`src/rtl/alpha_blend_pkg.sv`:
```
// Shared constants for the LED-path alpha compositor.
// Mode encodings travel with each pixel through the pipe.
package alpha_blend_pkg;

    localparam int MODE_W = 2;

    typedef logic [MODE_W-1:0] mode_t;

    localparam mode_t MODE_BLEND    = 2'd0;
    localparam mode_t MODE_ADD_SAT  = 2'd1;
    localparam mode_t MODE_MUL      = 2'd2;
    localparam mode_t MODE_PASS_BOT = 2'd3;

endpackage

```
`src/rtl/alpha_blend_pipe_channel.sv`:
```
// One colour channel: stage-1 products and stage-2 combine/round/saturate.
// Purely combinational; the registers between the halves live in the top.
module blend_channel
    import alpha_blend_pkg::*;
#(
    parameter int CH_W = 8
) (
    input  logic [CH_W-1:0]   top,
    input  logic [CH_W-1:0]   bot,
    input  logic [CH_W-1:0]   alpha,
    output logic [2*CH_W-1:0] prod_ta,
    output logic [2*CH_W-1:0] prod_bma,
    output logic [2*CH_W-1:0] prod_tb,
    input  logic [2*CH_W-1:0] s1_ta,
    input  logic [2*CH_W-1:0] s1_bma,
    input  logic [2*CH_W-1:0] s1_tb,
    input  logic [CH_W-1:0]   s1_bot,
    input  mode_t             s1_mode,
    output logic [CH_W-1:0]   result
);

    localparam logic [CH_W-1:0] MAXV = '1;
    localparam logic [CH_W:0]   ZPAD = '0;

    logic [CH_W-1:0]   inv_alpha;
    logic [2*CH_W:0]   blend_sum;
    logic [2*CH_W:0]   ta_round;
    logic [2*CH_W:0]   tb_round;
    logic [CH_W:0]     add_sum;
    logic [CH_W-1:0]   add_sat;
    logic              unused_bits;

    assign inv_alpha = MAXV - alpha;
    assign prod_ta   = {{CH_W{1'b0}}, top} * {{CH_W{1'b0}}, alpha};
    assign prod_bma  = {{CH_W{1'b0}}, bot} * {{CH_W{1'b0}}, inv_alpha};
    assign prod_tb   = {{CH_W{1'b0}}, top} * {{CH_W{1'b0}}, bot};

    // Adding M before the shift makes alpha=M return top exactly and alpha=0 return bot.
    assign blend_sum = {1'b0, s1_ta} + {1'b0, s1_bma} + {ZPAD[CH_W-1:0], 1'b0, MAXV};
    assign ta_round  = {1'b0, s1_ta} + {ZPAD[CH_W-1:0], 1'b0, MAXV};
    assign tb_round  = {1'b0, s1_tb} + {ZPAD[CH_W-1:0], 1'b0, MAXV};
    assign add_sum   = {1'b0, s1_bot} + {1'b0, ta_round[2*CH_W-1:CH_W]};
    assign add_sat   = add_sum[CH_W] ? MAXV : add_sum[CH_W-1:0];

    // Every rounded sum is bounded by M*(M+1), so the top bit and low half are never needed.
    assign unused_bits = ^{blend_sum[2*CH_W], blend_sum[CH_W-1:0],
                           ta_round[2*CH_W], ta_round[CH_W-1:0],
                           tb_round[2*CH_W], tb_round[CH_W-1:0]};

    always_comb begin
        result = s1_bot;
        case (s1_mode)
            MODE_BLEND:   result = blend_sum[2*CH_W-1:CH_W];
            MODE_ADD_SAT: result = add_sat;
            MODE_MUL:     result = tb_round[2*CH_W-1:CH_W];
            default:      result = s1_bot;
        endcase
    end

endmodule

```
`src/rtl/alpha_blend_pipe.sv`:
```
// Two-stage alpha compositor, one pixel per clock with valid/ready backpressure.
// The whole pipe advances or holds as one, so in_ready depends only on the output side.
module alpha_blend_pipe
    import alpha_blend_pkg::*;
#(
    parameter int CH_W    = 8,
    parameter int NUM_CH  = 3,
    parameter int ALPHA_W = CH_W
) (
    input  logic                   clk,
    input  logic                   rst_n,
    input  logic                   in_valid,
    output logic                   in_ready,
    input  logic [NUM_CH*CH_W-1:0] color_top,
    input  logic [NUM_CH*CH_W-1:0] color_bot,
    input  logic [ALPHA_W-1:0]     alpha,
    input  logic [MODE_W-1:0]      mode,
    output logic                   out_valid,
    input  logic                   out_ready,
    output logic [NUM_CH*CH_W-1:0] color_out
);

    localparam int PW    = 2*CH_W;
    localparam int PIX_W = NUM_CH*CH_W;

    logic              advance;
    logic              s1_valid;
    mode_t             s1_mode;
    logic [PIX_W-1:0]  s1_bot;
    logic [PIX_W-1:0]  result;
    logic [NUM_CH*PW-1:0] prod_ta, prod_bma, prod_tb;
    logic [NUM_CH*PW-1:0] s1_ta, s1_bma, s1_tb;

    assign advance  = !(out_valid && !out_ready);
    assign in_ready = advance;

    for (genvar c = 0; c < NUM_CH; c++) begin : g_ch
        blend_channel #(.CH_W(CH_W)) u_ch (
            .top      (color_top[c*CH_W +: CH_W]),
            .bot      (color_bot[c*CH_W +: CH_W]),
            .alpha    (alpha),
            .prod_ta  (prod_ta[c*PW +: PW]),
            .prod_bma (prod_bma[c*PW +: PW]),
            .prod_tb  (prod_tb[c*PW +: PW]),
            .s1_ta    (s1_ta[c*PW +: PW]),
            .s1_bma   (s1_bma[c*PW +: PW]),
            .s1_tb    (s1_tb[c*PW +: PW]),
            .s1_bot   (s1_bot[c*CH_W +: CH_W]),
            .s1_mode  (s1_mode),
            .result   (result[c*CH_W +: CH_W])
        );
    end

    // Data registers only load on a valid beat, so bubbles leave color_out untouched.
    always_ff @(posedge clk or negedge rst_n) begin
        if (!rst_n) begin
            s1_valid  <= 1'b0;
            s1_mode   <= MODE_BLEND;
            s1_bot    <= '0;
            s1_ta     <= '0;
            s1_bma    <= '0;
            s1_tb     <= '0;
            out_valid <= 1'b0;
            color_out <= '0;
        end else if (advance) begin
            s1_valid  <= in_valid;
            out_valid <= s1_valid;
            if (in_valid) begin
                s1_mode <= mode;
                s1_bot  <= color_bot;
                s1_ta   <= prod_ta;
                s1_bma  <= prod_bma;
                s1_tb   <= prod_tb;
            end
            if (s1_valid) begin
                color_out <= result;
            end
        end
    end

endmodule

```
`config.mk`:
```
export PLATFORM = ihp-sg13g2
export DESIGN_NAME = alpha_blend_pipe
export DESIGN_NICKNAME = d
export VERILOG_FILES = /design/src/rtl/alpha_blend_pkg.sv /design/src/rtl/alpha_blend_pipe_channel.sv /design/src/rtl/alpha_blend_pipe.sv
export SDC_FILE = /design/constraint.sdc
export NUM_CORES = 2
export LEC_CHECK = 0
export ABC_AREA = 1
export BUFFER_PORTS_ARGS = -buffer_cell sg13g2_buf_1
export CAP_MARGIN = 10
export CORE_MARGIN = 24
export CORE_UTILIZATION = 50
export CTS_BUF_LIST = sg13g2_buf_4
export DETAILED_ROUTE_END_ITERATION = 10
export GPL_ROUTABILITY_DRIVEN = 0
export PLACE_DENSITY = 0.68
export SYNTH_ARGS = -nofsm -noshare
export SYNTH_HDL_FRONTEND = slang
export SYNTH_SLANG_ARGS = --single-unit
```
`constraint.sdc`:
```
create_clock -name clk -period 2.5 [get_ports clk]
set_input_delay 0.125 -clock clk [delete_from_list [all_inputs] [get_ports clk]]
set_output_delay 0.125 -clock clk [all_outputs]
set_load 0.01 [all_outputs]
```
==> results_dict.tcl <==
set metrics [dict create \
    taps 0 \
    ctsHtreeMaxLevel 5 \
    drive_above_1_share_pct 7.07 \
    hpwl_um 103000 \
    cts_tree "built" \
    final_cell_mix "buf_1 (1206), nand2_1 (979), nor2_1 (581), xnor2_1 (571), inv_1 (545)" \
    cts_sinks 196 \
    rows 87 \
    endpoint "s1_bma[31]" \
    crit_type "in -> reg" \
    drt-metal2-wl_um 56700 \
    drt-initial-drc-count 1309 \
    r2r-start "s1_ta[36]" \
    syn_nets 5082 \
    skew_ns 0.0293 \
    post-route-period-util_pct 95.6 \
    design_area_um2 64700 \
    syn_avg_cell_area_um2 11.1 \
    critPathLaunch "color_bot[10]" \
    drtAntennaViolNets 0 \
    path_buf_inv 3 \
    grt_use_total_pct 10.8 \
    p_leak_nw 3060 \
    drv_fanout 1 \
    syn_inst 5020 \
    fp.coreArea_um2 110000 \
    cp_data_arrival_time_ns 2.73 \
    grt_overflow 0 \
    firstDrtPassIters 5 \
    critPathMaxStageDelay_ns 0.36 \
    dp.cells 6111 \
    hold_class "in -> reg" \
    grt_start_max_net_pins 17 \
    path_max_fanout 8 \
    root_buffer "buf_4" \
    worstPathRequired_ns 2.84 \
    clockBufferDepth 3 \
    seq_area_frac_synth_pct 17.3 \
    syn-cell-area_um2 55600 \
    vias_per_cell 5.22 \
    worst_pin_slew_ns 0.410 \
    r2r_cells 20 \
    setup_tns_ns 0 \
    drc 0 \
    crit_slowest_cell "dlygate4sd3_1" \
    io-pin-count 88 \
    violations "fanout limit" \
    final_common_cell "buf_1" \
    p_per_area_nw_per_um2 330 \
    place_area_um2 63300 \
    drv_slew 0 \
    crit_family "XOR/XNOR gates" \
    hp-start "color_top[0]" \
    finalSetupViolations 0 \
    drv_cap 0 \
    grt_first_pass_wirelength_um 190000 \
    final_util_pct 59.1 \
    area.growth.synth_to_final_pct 16.5 \
    io_buffers 87 \
    grt_pass1_vias 31900 \
    antenna_found_initial 1 \
    final_cells 6208 \
    fmax_mhz 419 \
    ys_ff_latch 196 \
    cp-end-kind "register" \
    die_h_um 381 \
    vdd_drop_max_v 0.0127 \
    nets 6268 \
    status "complete, but fails checks" \
    ys_types 35 \
    cts-buffers-inserted 49 \
    wl_per_cell_um 19.4 \
    r2r-end "color_out[22]" \
    start_util_pct 50.7 \
    antenna_cells 0 \
    die-area_um2 145000 \
    final_hold_viol_count 0 \
    r2r_setup_slack_ns 0.23 \
    clk_latency_ns 0.49 \
    path_clk_slew_ns 0.06 \
    routed_wirelength_um 121000 \
    via_count 32400 \
    min_period_ns 2.39 \
    max_slew_margin_pct 83.7 \
    fill_cells 6604 \
    metal4_length_um 4260 \
    startpoint_type "input pin" \
    yosysWarnings 1 \
    worstSetupPathDepth 26 \
    wl_metal3_um 59600 \
    die_w_um 381 \
]
cells by family (layout without fill, tap and decap cells):
| group | count (synthesis) | in the layout | share of synthesized area [%] |
|---|---|---|---|
| and+or+nand+nor | 2429 | 2429 | 35.4 |
| muxes | 1 | 1 | 0.0327 |
| buffers and inverters | 807 | 1995 | 11.7 |
| AOI/OAI and AO/OA | 667 | 667 | 11.6 |
| DFF | 196 | 196 | 17.3 |
| xor gates and xnor gates | 920 | 920 | 24.0 |
synthesized netlist by cell type:
cell,count,area share (%)
a221oi_1,2,0.052
nand2_2,123,2.4
xnor2_1,571,15
nand2b_1,157,2.6
dfrbpq_1,196,17
buf_4,32,0.84
nor2_2,14,0.27
nand4_1,6,0.12
nor3_1,58,0.95
buf_8,48,2.0
nor2b_1,144,2.4
a21oi_2,7,0.18
xor2_1,349,9.1
mux2_1,1,0.033
buf_16,13,1.1
buf_2,41,0.67
o21ai_1,184,3.0
a21oi_1,349,5.7
nand2b_2,15,0.39
or2_1,32,0.52
nand3_1,166,2.7
a22oi_1,65,1.3
a21o_1,60,1.4
buf_1,112,1.5
nor4_1,28,0.55
inv_2,12,0.16
inv_1,542,5.3
nand2_1,1002,13
inv_8,3,0.098
and4_1,1,0.026
nor2_1,584,7.6
nand3b_1,17,0.39
and2_1,75,1.2
inv_4,4,0.078
and3_1,7,0.16
registers in the layout, summed over array words and instances (netlist names):
name and cells:
s1_bma 48, s1_bot 24, s1_tb 48, s1_ta 48, s1_mode 2, s1_valid 1, out_valid 1, color_out 24
metal layers:
layer   track usage (%)  part of all wire [%]
Metal2             23.3                    47
Metal3             20.0                    49
Metal4           0.0639                   3.5
Metal5                0                 0.028
tightest hold or removal path, cell delays in order:
cell and delay, ns:
buf_1 0.07, buf_8 0.09, buf_2 0.12, nand3_1 0.07, o21ai_1 0.04
worst min path at each step:
stage,end,depth (start not counted),slack (ns)
global placement,color_out[1],2,0.28
finish,s1_ta[0],5,0.08
CTS,s1_tb[33],6,0.02
global route,s1_ta[0],5,0.02
floorplan,color_out[0],0,0.22
detailed placement,color_out[19],2,0.28
where the power goes:
group	switching [mW]	internal (mW)	total, mW
Clock	0.868	0.727	1.60
Sequential	0.583	5.68	6.26
Combinational	7.38	6.15	13.5
Total	8.83	12.6	21.4
area by class of cell:
class | count | area (µm²) | share of cell area, %
multi-input cells | 4017 | 39700 | 61.3
clock inverters | 4 | 21.8 | 0.0336
clock buffers | 49 | 711 | 1.10
inverters | 561 | 3140 | 4.85
repair buffers | 1381 | 11600 | 17.9
flip-flops and latches | 196 | 9600 | 14.8
repair_timing:
action | 4_1_cts | 5_1_grt
resized for setup | 0 | 61
setup endpoints to repair | 0 | 50
hold endpoints to repair | 11 | 0
hold buffers | 10 | 0
setup buffers | 0 | 36
per-stage QoR:
step,hold WS [ns],power [mW],setup slack [ns]
after floorplan,0.222,15.7,0.130
after global placement,0.276,19.3,-0.103
after detailed placement,0.280,19.6,-0.424
after CTS,0.0243,21.2,0.0559
after global routing,0.0177,23.2,-0.0190
final,0.0769,21.4,0.111
Note: power is estimated with default switching activity, not from simulation.
